==> config.mk <==
export PLATFORM = ihp-sg13g2
export DESIGN_NAME = ctrl_sequencer_flat
export DESIGN_NICKNAME = d
export VERILOG_FILES = /design/src/rtl/ctrl_seq_pkg.sv /design/src/rtl/ctrl_sequencer_if.sv /design/src/rtl/cond_eval.sv /design/src/rtl/ctrl_sequencer.sv /design/src/flat_wrapper.sv
export SDC_FILE = /design/constraint.sdc
export NUM_CORES = 1
export LEC_CHECK = 0
export BUFFER_PORTS_ARGS = -buffer_cell sg13g2_buf_2
export CAP_MARGIN = 20
export CORE_UTILIZATION = 40
export CTS_BUF_LIST = sg13g2_buf_2
export CTS_CLUSTER_DIAMETER = 30
export DETAILED_ROUTE_END_ITERATION = 10
export PLACE_DENSITY = 0.69
export SLEW_MARGIN = 20
export SYNTH_ARGS = -nofsm -noshare
export SYNTH_HDL_FRONTEND = slang
export SYNTH_SLANG_ARGS = --single-unit
==> constraint.sdc <==
create_clock -name clk -period 1.4 [get_ports clk]
set_input_delay 0.07 -clock clk [delete_from_list [all_inputs] [get_ports clk]]
set_output_delay 0.07 -clock clk [all_outputs]
set_load 0.02 [all_outputs]
==> src/rtl/ctrl_seq_pkg.sv <==
// Shared constants for the control sequencer: opcodes, ALU modes,
// jump condition codes and FSM state encoding.
package ctrl_seq_pkg;

  localparam logic [6:0] OP_MOV = 7'h01;
  localparam logic [6:0] OP_LDD = 7'h02;
  localparam logic [6:0] OP_LDO = 7'h03;
  localparam logic [6:0] OP_LDI = 7'h04;
  localparam logic [6:0] OP_STD = 7'h05;
  localparam logic [6:0] OP_STO = 7'h06;
  localparam logic [6:0] OP_ADD = 7'h07;
  localparam logic [6:0] OP_ADI = 7'h08;
  localparam logic [6:0] OP_ADC = 7'h09;
  localparam logic [6:0] OP_SUB = 7'h0A;
  localparam logic [6:0] OP_SUC = 7'h0B;
  localparam logic [6:0] OP_CMP = 7'h0C;
  localparam logic [6:0] OP_CMI = 7'h0D;
  localparam logic [6:0] OP_JMP = 7'h0E;
  localparam logic [6:0] OP_CLL = 7'h1F;
  localparam logic [6:0] OP_RET = 7'h20;

  localparam logic [3:0] ALU_ADD    = 4'b0000;
  localparam logic [3:0] ALU_ADC    = 4'b0001;
  localparam logic [3:0] ALU_SUB    = 4'b0010;
  localparam logic [3:0] ALU_SUC    = 4'b0011;
  localparam logic [3:0] ALU_PASS_L = 4'b1001;
  localparam logic [3:0] ALU_PASS_R = 4'b1010;

  localparam logic [3:0] JC_ALW = 4'd0;
  localparam logic [3:0] JC_C   = 4'd1;
  localparam logic [3:0] JC_EQ  = 4'd2;
  localparam logic [3:0] JC_LT  = 4'd3;
  localparam logic [3:0] JC_GT  = 4'd4;
  localparam logic [3:0] JC_LE  = 4'd5;
  localparam logic [3:0] JC_GE  = 4'd6;
  localparam logic [3:0] JC_NE  = 4'd7;
  localparam logic [3:0] JC_OV  = 4'd8;
  localparam logic [3:0] JC_NOV = 4'd9;

  typedef enum logic [1:0] {
    EXEC,
    MEM_WAIT,
    CALL_WAIT,
    RET_WAIT
  } state_t;

endpackage

==> src/rtl/ctrl_sequencer_if.sv <==
// Memory bus between the control sequencer (master) and the memory
// / stack side (slave).
interface ctrl_sequencer_if;
  logic mem_req;
  logic mem_we;
  logic mem_sp;
  logic mdata_sp;
  logic mem_ack;

  modport master (
    output mem_req, mem_we, mem_sp, mdata_sp,
    input  mem_ack
  );

  modport slave (
    input  mem_req, mem_we, mem_sp, mdata_sp,
    output mem_ack
  );
endinterface

==> src/rtl/cond_eval.sv <==
// Jump condition evaluation: ALU flags + 4-bit condition code -> taken.
// Codes 10..15 are treated as unconditional.
module cond_eval
  import ctrl_seq_pkg::*;
#(
  parameter int FLAG_W = 5
) (
  input  logic [FLAG_W-1:0] flags,
  input  logic [3:0]        code,
  output logic              taken
);

  logic eq, cy, lt, ov;
  logic unused_hi;

  assign eq = flags[0];
  assign cy = flags[1];
  assign lt = flags[2];
  assign ov = flags[3];
  assign unused_hi = ^flags[FLAG_W-1:4];

  always_comb begin
    taken = 1'b1;
    unique case (code)
      JC_ALW: taken = 1'b1;
      JC_C:   taken = cy;
      JC_EQ:  taken = eq;
      JC_LT:  taken = lt;
      JC_GT:  taken = ~(lt | eq);
      JC_LE:  taken = lt | eq;
      JC_GE:  taken = ~lt;
      JC_NE:  taken = ~eq;
      JC_OV:  taken = ov;
      JC_NOV: taken = ~ov;
      default: taken = 1'b1;
    endcase
  end

endmodule

==> src/rtl/ctrl_sequencer.sv <==
// Instruction control sequencer with memory wait / timeout handling.
// Define CTRL_SEQ_CALL_RET_EN to enable the cll/ret stack instructions.
module ctrl_sequencer
  import ctrl_seq_pkg::*;
#(
  parameter int REG_CNT     = 8,
  parameter int FLAG_W      = 5,
  parameter int MEM_TIMEOUT = 16
) (
  input  logic                       clk,
  input  logic                       rst_n,
  input  logic [15:0]                instr,
  input  logic                       instr_valid,
  input  logic [FLAG_W-1:0]          flags,
  ctrl_sequencer_if.master           bus,
  output logic                       pc_inc,
  output logic                       pc_ie,
  output logic                       reg_in_mux_ctl,
  output logic                       alu_r_mux_ctl,
  output logic                       alu_cin,
  output logic [3:0]                 alu_mode,
  output logic [$clog2(REG_CNT)-1:0] reg_l_ctl,
  output logic [$clog2(REG_CNT)-1:0] reg_r_ctl,
  output logic [REG_CNT-1:0]         gp_reg_ie,
  output logic                       alu_flags_ie,
  output logic                       sp_inc,
  output logic                       sp_dec,
  output logic                       busy,
  output logic                       bus_err
);

  localparam int RW = $clog2(REG_CNT);
  localparam int CW = $clog2(MEM_TIMEOUT);

  logic [6:0]         op;
  logic [RW-1:0]      tg, fo, so;
  logic [REG_CNT-1:0] tg_oh;
  logic               taken;
  logic               is_load, is_store;
  logic [3:0]         m_mode;
  logic [RW-1:0]      m_l;
  logic               tmo;
  logic               mem_ctl;
`ifdef CTRL_SEQ_CALL_RET_EN
  logic               call_ctl;
  logic               ret_ctl;
`endif

  state_t             state_q, state_d;
  logic [CW-1:0]      cnt_q;

  assign op    = instr[6:0];
  assign tg    = instr[7 +: RW];
  assign fo    = instr[10 +: RW];
  assign so    = instr[13 +: RW];
  assign tg_oh = REG_CNT'(1) << tg;
  assign tmo   = (cnt_q == CW'(MEM_TIMEOUT - 1));

  assign is_load  = (op == OP_LDD) || (op == OP_LDO);
  assign is_store = (op == OP_STD) || (op == OP_STO);
  assign m_mode   = (op == OP_LDO || op == OP_STO) ? ALU_ADD : ALU_PASS_R;
  assign m_l      = (op == OP_LDO) ? fo : (op == OP_STO) ? so : '0;

  cond_eval #(.FLAG_W(FLAG_W)) u_cond (
    .flags (flags),
    .code  (instr[10:7]),
    .taken (taken)
  );

  always_ff @(posedge clk or negedge rst_n) begin
    if (!rst_n) begin
      state_q <= EXEC;
      cnt_q   <= '0;
    end else begin
      state_q <= state_d;
      if (state_q == EXEC || state_d == EXEC) cnt_q <= '0;
      else cnt_q <= cnt_q + 1'b1;
    end
  end

  always_comb begin
    state_d        = state_q;
    pc_inc         = 1'b0;
    pc_ie          = 1'b0;
    reg_in_mux_ctl = 1'b0;
    alu_r_mux_ctl  = 1'b0;
    alu_cin        = 1'b0;
    alu_mode       = '0;
    reg_l_ctl      = '0;
    reg_r_ctl      = '0;
    gp_reg_ie      = '0;
    alu_flags_ie   = 1'b0;
    sp_inc         = 1'b0;
    sp_dec         = 1'b0;
    busy           = 1'b0;
    bus_err        = 1'b0;
    bus.mem_req    = 1'b0;
    bus.mem_we     = 1'b0;
    bus.mem_sp     = 1'b0;
    bus.mdata_sp   = 1'b0;
    mem_ctl        = 1'b0;
`ifdef CTRL_SEQ_CALL_RET_EN
    call_ctl       = 1'b0;
    ret_ctl        = 1'b0;
`endif
    // Reset masks all outputs, independent of the instruction inputs.
    if (rst_n) begin
      busy = (state_q != EXEC);
      unique case (state_q)
        EXEC: if (instr_valid) begin
          pc_inc = 1'b1;
          unique case (op)
            OP_MOV: begin
              alu_mode  = ALU_PASS_L;
              reg_l_ctl = fo;
              gp_reg_ie = tg_oh;
            end
            OP_LDI: begin
              alu_mode      = ALU_PASS_R;
              alu_r_mux_ctl = 1'b1;
              gp_reg_ie     = tg_oh;
            end
            OP_ADD, OP_SUB: begin
              alu_mode     = (op == OP_ADD) ? ALU_ADD : ALU_SUB;
              reg_l_ctl    = fo;
              reg_r_ctl    = so;
              gp_reg_ie    = tg_oh;
              alu_flags_ie = 1'b1;
            end
            OP_ADC, OP_SUC: begin
              alu_mode     = (op == OP_ADC) ? ALU_ADC : ALU_SUC;
              alu_cin      = flags[1];
              reg_l_ctl    = fo;
              reg_r_ctl    = so;
              gp_reg_ie    = tg_oh;
              alu_flags_ie = 1'b1;
            end
            OP_ADI: begin
              alu_mode      = ALU_ADD;
              alu_r_mux_ctl = 1'b1;
              reg_l_ctl     = fo;
              gp_reg_ie     = tg_oh;
              alu_flags_ie  = 1'b1;
            end
            OP_CMP: begin
              alu_mode     = ALU_SUB;
              reg_l_ctl    = fo;
              reg_r_ctl    = so;
              alu_flags_ie = 1'b1;
            end
            OP_CMI: begin
              alu_mode      = ALU_SUB;
              alu_r_mux_ctl = 1'b1;
              reg_l_ctl     = fo;
              alu_flags_ie  = 1'b1;
            end
            OP_JMP: begin
              alu_mode      = ALU_PASS_R;
              alu_r_mux_ctl = 1'b1;
              pc_ie         = taken;
              pc_inc        = ~taken;
            end
            OP_LDD, OP_LDO, OP_STD, OP_STO: begin
              mem_ctl = 1'b1;
              pc_inc  = 1'b0;
              state_d = MEM_WAIT;
            end
`ifdef CTRL_SEQ_CALL_RET_EN
            OP_CLL: begin
              call_ctl = 1'b1;
              pc_inc   = 1'b0;
              state_d  = CALL_WAIT;
            end
            OP_RET: begin
              ret_ctl = 1'b1;
              pc_inc  = 1'b0;
              state_d = RET_WAIT;
            end
`endif
            default: ;
          endcase
        end
        MEM_WAIT: begin
          mem_ctl = 1'b1;
          if (bus.mem_ack) begin
            pc_inc  = 1'b1;
            state_d = EXEC;
            if (is_load) begin
              reg_in_mux_ctl = 1'b1;
              gp_reg_ie      = tg_oh;
            end
          end else if (tmo) begin
            bus_err = 1'b1;
            pc_inc  = 1'b1;
            state_d = EXEC;
          end
        end
`ifdef CTRL_SEQ_CALL_RET_EN
        CALL_WAIT: begin
          call_ctl      = 1'b1;
          alu_mode      = ALU_PASS_R;
          alu_r_mux_ctl = 1'b1;
          if (bus.mem_ack) begin
            pc_ie   = 1'b1;
            sp_dec  = 1'b1;
            state_d = EXEC;
          end else if (tmo) begin
            bus_err = 1'b1;
            pc_inc  = 1'b1;
            state_d = EXEC;
          end
        end
        RET_WAIT: begin
          ret_ctl = 1'b1;
          if (bus.mem_ack) begin
            pc_ie          = 1'b1;
            reg_in_mux_ctl = 1'b1;
            sp_inc         = 1'b1;
            state_d        = EXEC;
          end else if (tmo) begin
            bus_err = 1'b1;
            pc_inc  = 1'b1;
            state_d = EXEC;
          end
        end
`endif
        default: state_d = EXEC;
      endcase
      // Address/data controls stay stable for the whole access.
      if (mem_ctl) begin
        bus.mem_req   = 1'b1;
        bus.mem_we    = is_store;
        alu_r_mux_ctl = 1'b1;
        alu_mode      = m_mode;
        reg_l_ctl     = m_l;
        if (is_store) reg_r_ctl = fo;
      end
`ifdef CTRL_SEQ_CALL_RET_EN
      if (call_ctl) begin
        bus.mem_req  = 1'b1;
        bus.mem_we   = 1'b1;
        bus.mem_sp   = 1'b1;
        bus.mdata_sp = 1'b1;
      end
      if (ret_ctl) begin
        bus.mem_req = 1'b1;
        bus.mem_sp  = 1'b1;
      end
`endif
    end
  end

endmodule

==> src/flat_wrapper.sv <==
// flat-port wrapper written by rule: the top's interface ports become plain ports
module ctrl_sequencer_flat import ctrl_seq_pkg::*;
#(
  parameter int REG_CNT     = 8,
  parameter int FLAG_W      = 5,
  parameter int MEM_TIMEOUT = 16
)
  (clk, rst_n, instr, instr_valid, flags, pc_inc, pc_ie, reg_in_mux_ctl, alu_r_mux_ctl, alu_cin, alu_mode, reg_l_ctl, reg_r_ctl, gp_reg_ie, alu_flags_ie, sp_inc, sp_dec, busy, bus_err, bus_mem_req, bus_mem_we, bus_mem_sp, bus_mdata_sp, bus_mem_ack);
  ctrl_sequencer_if bus_i ();
  input  logic clk;
  input  logic rst_n;
  input  logic [15:0] instr;
  input  logic instr_valid;
  input  logic [FLAG_W-1:0] flags;
  output logic pc_inc;
  output logic pc_ie;
  output logic reg_in_mux_ctl;
  output logic alu_r_mux_ctl;
  output logic alu_cin;
  output logic [3:0] alu_mode;
  output logic [$clog2(REG_CNT)-1:0] reg_l_ctl;
  output logic [$clog2(REG_CNT)-1:0] reg_r_ctl;
  output logic [REG_CNT-1:0] gp_reg_ie;
  output logic alu_flags_ie;
  output logic sp_inc;
  output logic sp_dec;
  output logic busy;
  output logic bus_err;
  output wire logic [$bits(bus_i.mem_req)-1:0] bus_mem_req;
  output wire logic [$bits(bus_i.mem_we)-1:0] bus_mem_we;
  output wire logic [$bits(bus_i.mem_sp)-1:0] bus_mem_sp;
  output wire logic [$bits(bus_i.mdata_sp)-1:0] bus_mdata_sp;
  input wire logic [$bits(bus_i.mem_ack)-1:0] bus_mem_ack;
  assign bus_mem_req = bus_i.mem_req;
  assign bus_mem_we = bus_i.mem_we;
  assign bus_mem_sp = bus_i.mem_sp;
  assign bus_mdata_sp = bus_i.mdata_sp;
  assign bus_i.mem_ack = bus_mem_ack;
  ctrl_sequencer #(.REG_CNT(REG_CNT), .FLAG_W(FLAG_W), .MEM_TIMEOUT(MEM_TIMEOUT)) u_core (.clk(clk), .rst_n(rst_n), .instr(instr), .instr_valid(instr_valid), .flags(flags), .bus(bus_i), .pc_inc(pc_inc), .pc_ie(pc_ie), .reg_in_mux_ctl(reg_in_mux_ctl), .alu_r_mux_ctl(alu_r_mux_ctl), .alu_cin(alu_cin), .alu_mode(alu_mode), .reg_l_ctl(reg_l_ctl), .reg_r_ctl(reg_r_ctl), .gp_reg_ie(gp_reg_ie), .alu_flags_ie(alu_flags_ie), .sp_inc(sp_inc), .sp_dec(sp_dec), .busy(busy), .bus_err(bus_err));
endmodule
==> results.py, run 1 <==
metrics = {
    "grt": {
        "grt-ovfl-total": 0,
        "grt_use_metal3": 0.09532,
        "first_global_vias": 1317,
        "gr-usage-metal4": 0,
        "busiest_layer": "Metal2",
        "metal2_usage": 0.1893,
        "antenna_found_initial": 0,
        "globalRouteTotalUtil": 0.06785,
        "grt_pass1_wl_um": 8150,
        "grt_max_degree": 9,
    },
    "clock_network": {
        "cts_tree": "built",
        "cts.clk_slew.worst_paths_ns": 0.04,
        "clk_latency_ns": 0.15,
        "clkSinkCount": 6,
        "cts_buffers": 3,
        "h-tree-depth": 1,
        "cts_max_path_buffers": 2,
        "root_buffer": "buf_2",
        "cts_hold_buffers": 0,
    },
    "synthesis": {
        "synth_cell_types": 30,
        "syn_area_per_cell_um2": 10.98,
        "yosys.area.top_type_share": 0.1663,
        "netlist_instances": 161,
        "ys_ff_latch": 6,
        "yosysSeqAreaShare": 0.1663,
        "synth_area_leaders": "dfrbpq_1 (17%), nand3_1 (8.7%), nand2_1 (8.2%)",
        "synth_top_cell_by_area": "dfrbpq_1",
        "yosysWarnings": 1,
        "synth_area_mm2": 0.001767,
    },
    "run": {
        "maxCapViolCount": 0,
    },
    "sta": {
        "relSlewSlack": 0.8983,
        "setup_violations": 0,
        "finalCritPeriodShare": 0.9158,
        "finalCriticalPeriod_ns": 1.282,
        "hold_slack_ns": 0.08264,
        "max_freq_mhz": 780.0,
        "finalSetupTns_ns": 0,
        "hold_viol": 0,
        "drv_fanout": 0,
        "clock_skew_ns": 0.002976,
        "slew_violations": 0,
        "worst_slew_pin_slew_ns": 0.2550,
        "grt_setup_unrepaired": "no",
    },
    "finish": {
        "syn_to_final_growth_pct": 32.96,
        "fill_cells": 277,
        "drive_above_1_share": 0.2876,
        "diodes": 0,
        "fin_nets": 253,
    },
    "route": {
        "wl_metal3_um": 2038,
        "wl_metal4_um": 65,
        "ant_nets": 0,
        "firstDrtPassIters": 4,
        "metal2_length_um": 2852,
        "first_iter_violations": 87,
        "routed-via-count": 1313,
        "via_per_inst": 5.810,
        "wl_um": 4955,
        "route.detailed.drc": 0,
        "wl_per_cell_um": 21.92,
    },
    "power": {
        "p_leak_nw": 124.3,
        "vdd_drop_max_mv": 0.6957,
        "power.density_mw_per_mm2": 190.2,
    },
    "placed_design": {
        "io_buffers": 50,
        "hpwl_um": 4187,
        "gp_congestion": 0.5605,
    },
    "min_path": {
        "hold_class": "in -> reg",
    },
    "worst_setup_path": {
        "worstPathMaxFanout": 8,
        "worstSetupPathType": "reg -> out",
        "arrival_ns": 1.21,
        "cp-end-kind": "output pin",
        "startpoint_type": "register",
        "required_ns": 1.33,
        "r2r_setup_slack_ns": 0.48,
    },
    "outcome": {
        "status": "complete, no violations",
    },
    "floorplanning": {
        "tap_cells": 0,
        "fp-row-count": 17,
        "start_util": 0.4182,
        "ios": 57,
        "die_h_um": 101.5,
        "core_mm2": 0.004226,
        "dieArea_mm2": 0.01030,
        "die_w_um": 101.5,
    },
}
[cells in the mapped netlist (all sizes together)]
cell type   n
o21ai      14
nand2b      5
nand4      11
tielo       1
and3        3
a21o        2
mux2        1
and2        5
nor2       12
nor3       15
dfrbpq      6
or4         2
nand2      20
buf        13
nor2b       6
a221oi      3
xor2        3
inv         9
nand3b      2
a21oi       2
nor4        5
or2         2
xnor2       2
nand3      17
[worst paths after layout]
kind                       depth (start not counted)         startpoint                 to
setup / recovery                                   8  u_core.state_q[1]       gp_reg_ie[2]
hold reg to reg                                    2  u_core.state_q[0]  u_core.state_q[0]
max in group asynchronous                          2              rst_n    u_core.cnt_q[0]
hold / removal                                     2              rst_n  u_core.state_q[1]
min in group asynchronous                          1              rst_n  u_core.state_q[1]
setup reg to reg                                   4  u_core.state_q[1]    u_core.cnt_q[0]
[flip-flops by register name, summed over array words and instances (netlist names)]
| register | cells |
|---|---|
| u_core.cnt_q | 4 |
| u_core.state_q | 2 |
[stage by stage]
stage | setup slack [ns] | util | area [um2] | total power [mW] | instances
2_1_floorplan | 0.3347 | - | 1796 | 0.3085 | 165
3_3_place_gp | 0.1023 | 0.5316 | 2246 | 0.3581 | 216
3_5_place_dp | 0.02883 | 0.5316 | 2246 | 0.3606 | 216
4_1_cts | 0.03178 | 0.5414 | 2288 | 0.4405 | 220
5_1_grt | 0.001023 | 0.5560 | 2350 | 0.4726 | 226
6_report | 0.1179 | 0.5560 | 2350 | 0.4468 | 226
[repair_timing]
| item | CTS | global route |
|---|---|---|
| pin swaps | 1 | 2 |
| setup buffers | 1 | 6 |
| gates resized for setup | 0 | 4 |
| setup endpoints to repair | 8 | 14 |
| endpoints found under the hold margin | 0 | 0 |
[placed cells by master (no fill, tap or decap), drive strengths merged, types with 5 or more instances in the layout]
| master | n |
|---|---|
| nand2 | 20 |
| inv | 9 |
| nor4 | 5 |
| nand3 | 17 |
| nor2b | 6 |
| nor2 | 12 |
| buf | 74 |
| dfrbpq | 6 |
| nand4 | 11 |
| nor3 | 15 |
| tielo | 5 |
| o21ai | 14 |
| nand2b | 5 |
| and2 | 5 |
[critical path, stage by stage, from the launching register on]
cell	delay [ns]
dfrbpq_1	0.21
nor2_2	0.09
nand3_1	0.14
buf_2	0.12
a21oi_1	0.07
a221oi_1	0.05
buf_4	0.12
nor3_1	0.13
buf_2	0.14
[metal layers]
| layer | share of wire | up-vias |
|---|---|---|
| Metal4 | 0.013 | 0 |
| Metal2 | 0.58 | 589 |
| Metal5 | 0 | - |
| Metal3 | 0.41 | 26 |
| Metal1 | - | 698 |
[kinds of logic after synthesis]
group	count (synthesis)	synth area share
AND/OR/NAND/NOR	105	0.5698
buffers and inverters	22	0.08727
AO/OA/AOI/OAI	21	0.1211
flip-flops	6	0.1663
XOR/XNOR	5	0.04107
multiplexers	1	0.01027
other	1	0.004107
[report_power, final]
part	internal [mW]	switching, mW
logic	0.0491	0.0812
clock network	0.0421	0.0398
registers	0.233	0.00117
total	0.325	0.122
[area by class of cell]
type                       count  area [um2]  share of cell area
multi-input combinational    132        1326              0.5645
inverter                       9       48.99             0.02085
tie                            5       36.29             0.01544
timing repair buffer          71       615.1              0.2618
clock buffer                   3       27.22             0.01158
sequential                     6       295.7              0.1259
Power figures use the tool's default switching activity.
==> run 2: changes to the inputs <==
Settings changed: PLACE_DENSITY 0.69 to not set, PLACE_DENSITY_LB_ADDON set to 0.08, TNS_END_PERCENT set to 5.
==> run 2 against run 1 <==
Net effect:
- sequential share of layout area up 0.11 points
- sequential power about the same
- cell count down 1.3%
- non-clock buffer count down 3
==> results.py, run 2 (same netlist as run 1, synthesis figures left out) <==
metrics = {
    "clock_network": {
        "cts_max_path_buffers": 2,
        "root_buffer": "buf_2",
        "cts.clk_slew.worst_paths_ns": 0.04,
        "cts_tree": "built",
        "cts_buffers": 3,
        "h-tree-depth": 1,
        "clk_latency_ns": 0.14,
        "cts_hold_buffers": 0,
        "clkSinkCount": 6,
    },
    "worst_setup_path": {
        "worstSetupPathType": "reg -> out",
        "r2r-start": "u_core.state_q[1]",
        "reg2reg_depth": 4,
        "arrival_ns": 1.21,
        "rr_endpoint": "u_core.cnt_q[0]",
        "r2r_setup_slack_ns": 0.44,
        "cp-end-kind": "output pin",
        "worstPathMaxFanout": 5,
        "required_ns": 1.33,
        "startpoint_type": "register",
    },
    "sta": {
        "relSlewSlack": 0.8750,
        "finalCritPeriodShare": 0.9177,
        "slew_violations": 0,
        "finalCriticalPeriod_ns": 1.285,
        "hold_viol": 0,
        "hold_slack_ns": 0.1486,
        "drv_fanout": 0,
        "grt_setup_unrepaired": "yes",
        "worst_slew_pin_slew_ns": 0.3135,
        "max_freq_mhz": 778.3,
        "clock_skew_ns": 0.002203,
        "setup_violations": 0,
    },
    "route": {
        "wl_per_cell_um": 22.30,
        "first_iter_violations": 54,
        "ant_nets": 0,
        "wl_um": 4973,
        "routed-via-count": 1310,
        "via_per_inst": 5.874,
        "firstDrtPassIters": 4,
        "route.detailed.drc": 0,
    },
    "grt": {
        "first_global_vias": 1394,
        "grt_max_degree": 9,
        "globalRouteTotalUtil": 0.06855,
        "antenna_found_initial": 0,
        "grt-ovfl-total": 0,
        "grt_pass1_wl_um": 8323,
    },
    "finish": {
        "regMostFlops": "u_core.cnt_q",
        "final_cell_mix": "buf_2 (54), nand2_1 (20), nand3_1 (17)",
        "syn_to_final_growth_pct": 31.01,
        "drive_above_1_share": 0.2825,
        "final_cells": 223,
        "fin_nets": 250,
        "largest_register_ffs": 4,
        "diodes": 0,
        "final_common_cell": "buf_2",
        "reg_top3": "u_core.cnt_q x4, u_core.state_q x2",
        "fill_cells": 274,
    },
    "floorplanning": {
        "fp-row-count": 17,
        "ios": 57,
        "tap_cells": 0,
        "dieArea_mm2": 0.01030,
        "die_h_um": 101.5,
        "start_util": 0.4182,
        "die_w_um": 101.5,
        "core_mm2": 0.004226,
    },
    "min_path": {
        "hold_class": "in -> async",
    },
    "run": {
        "maxCapViolCount": 0,
    },
    "placed_design": {
        "hpwl_um": 4193,
        "io_buffers": 50,
        "gp_congestion": 0.5512,
        "post-place-cells": 217,
    },
    "power": {
        "power_mw": 0.4417,
        "power.density_mw_per_mm2": 190.8,
        "vdd_drop_max_mv": 3.065,
        "p_leak_nw": 126.3,
    },
    "outcome": {
        "status": "complete, no violations",
    },
}
run 2: per-layer routing:
layer,track usage,vias to the layer above,routed length [um],share of wire
Metal1,-,693,-,-
Metal4,0,0,57,0.011
Metal5,0,-,0,0
Metal2,0.1686,598,2485,0.50
Metal3,0.1129,19,2430,0.49
run 2: final cells by class:
type                            count  area, um2  share of cell area
Multi-Input combinational cell    132       1315              0.5682
Timing Repair Buffer               68      593.3              0.2563
Sequential cell                     6      293.9              0.1270
Inverter                            9      48.99             0.02116
Tie cell                            5      36.29             0.01567
Clock buffer                        3      27.22             0.01176
run 2: stage by stage:
step	setup TNS [ns]	setup slack, ns	area (um2)	utilization
4_1_cts	0	0.06175	2295	0.5432
5_1_grt	-0.02062	-0.02062	2315	0.5479
3_3_place_gp	0	0.05660	2253	0.5333
3_5_place_dp	0	0.004177	2253	0.5333
2_1_floorplan	0	0.3347	1796	-
6_report	0	0.1152	2315	0.5479
run 2: worst max path at each step:
stage,startpoint,to,slack [ns],cells past startpoint
after floorplan,instr[3],gp_reg_ie[2],0.33,6
after global placement,instr[2],gp_reg_ie[6],0.06,7
after detailed placement,instr[2],gp_reg_ie[7],0.004,7
after CTS,u_core.state_q[1],reg_l_ctl[0],0.06,6
after global routing,u_core.state_q[1],alu_mode[3],-0.02,6
final,u_core.state_q[1],alu_mode[3],0.12,6
run 2: critical path, stage by stage (launching register included):
cell and delay (ns):
dfrbpq_1 0.21, nor2b_1 0.13, o21ai_1 0.20, nand3b_1 0.15
o21ai_1 0.15, or2_1 0.12, buf_2 0.10
run 2: power by group:
part,switching (mW),internal [mW],total [mW]
logic,0.0813,0.0483,0.130
clock network,0.0356,0.0420,0.0776
registers,0.00117,0.233,0.234
run 2: timing repair:
| item | 4_1_cts | 5_1_grt |
|---|---|---|
| gates resized for setup | 0 | 2 |
| pin swaps | 1 | 1 |
| setup endpoints to repair | 8 | 13 |
| setup buffers | 1 | 2 |
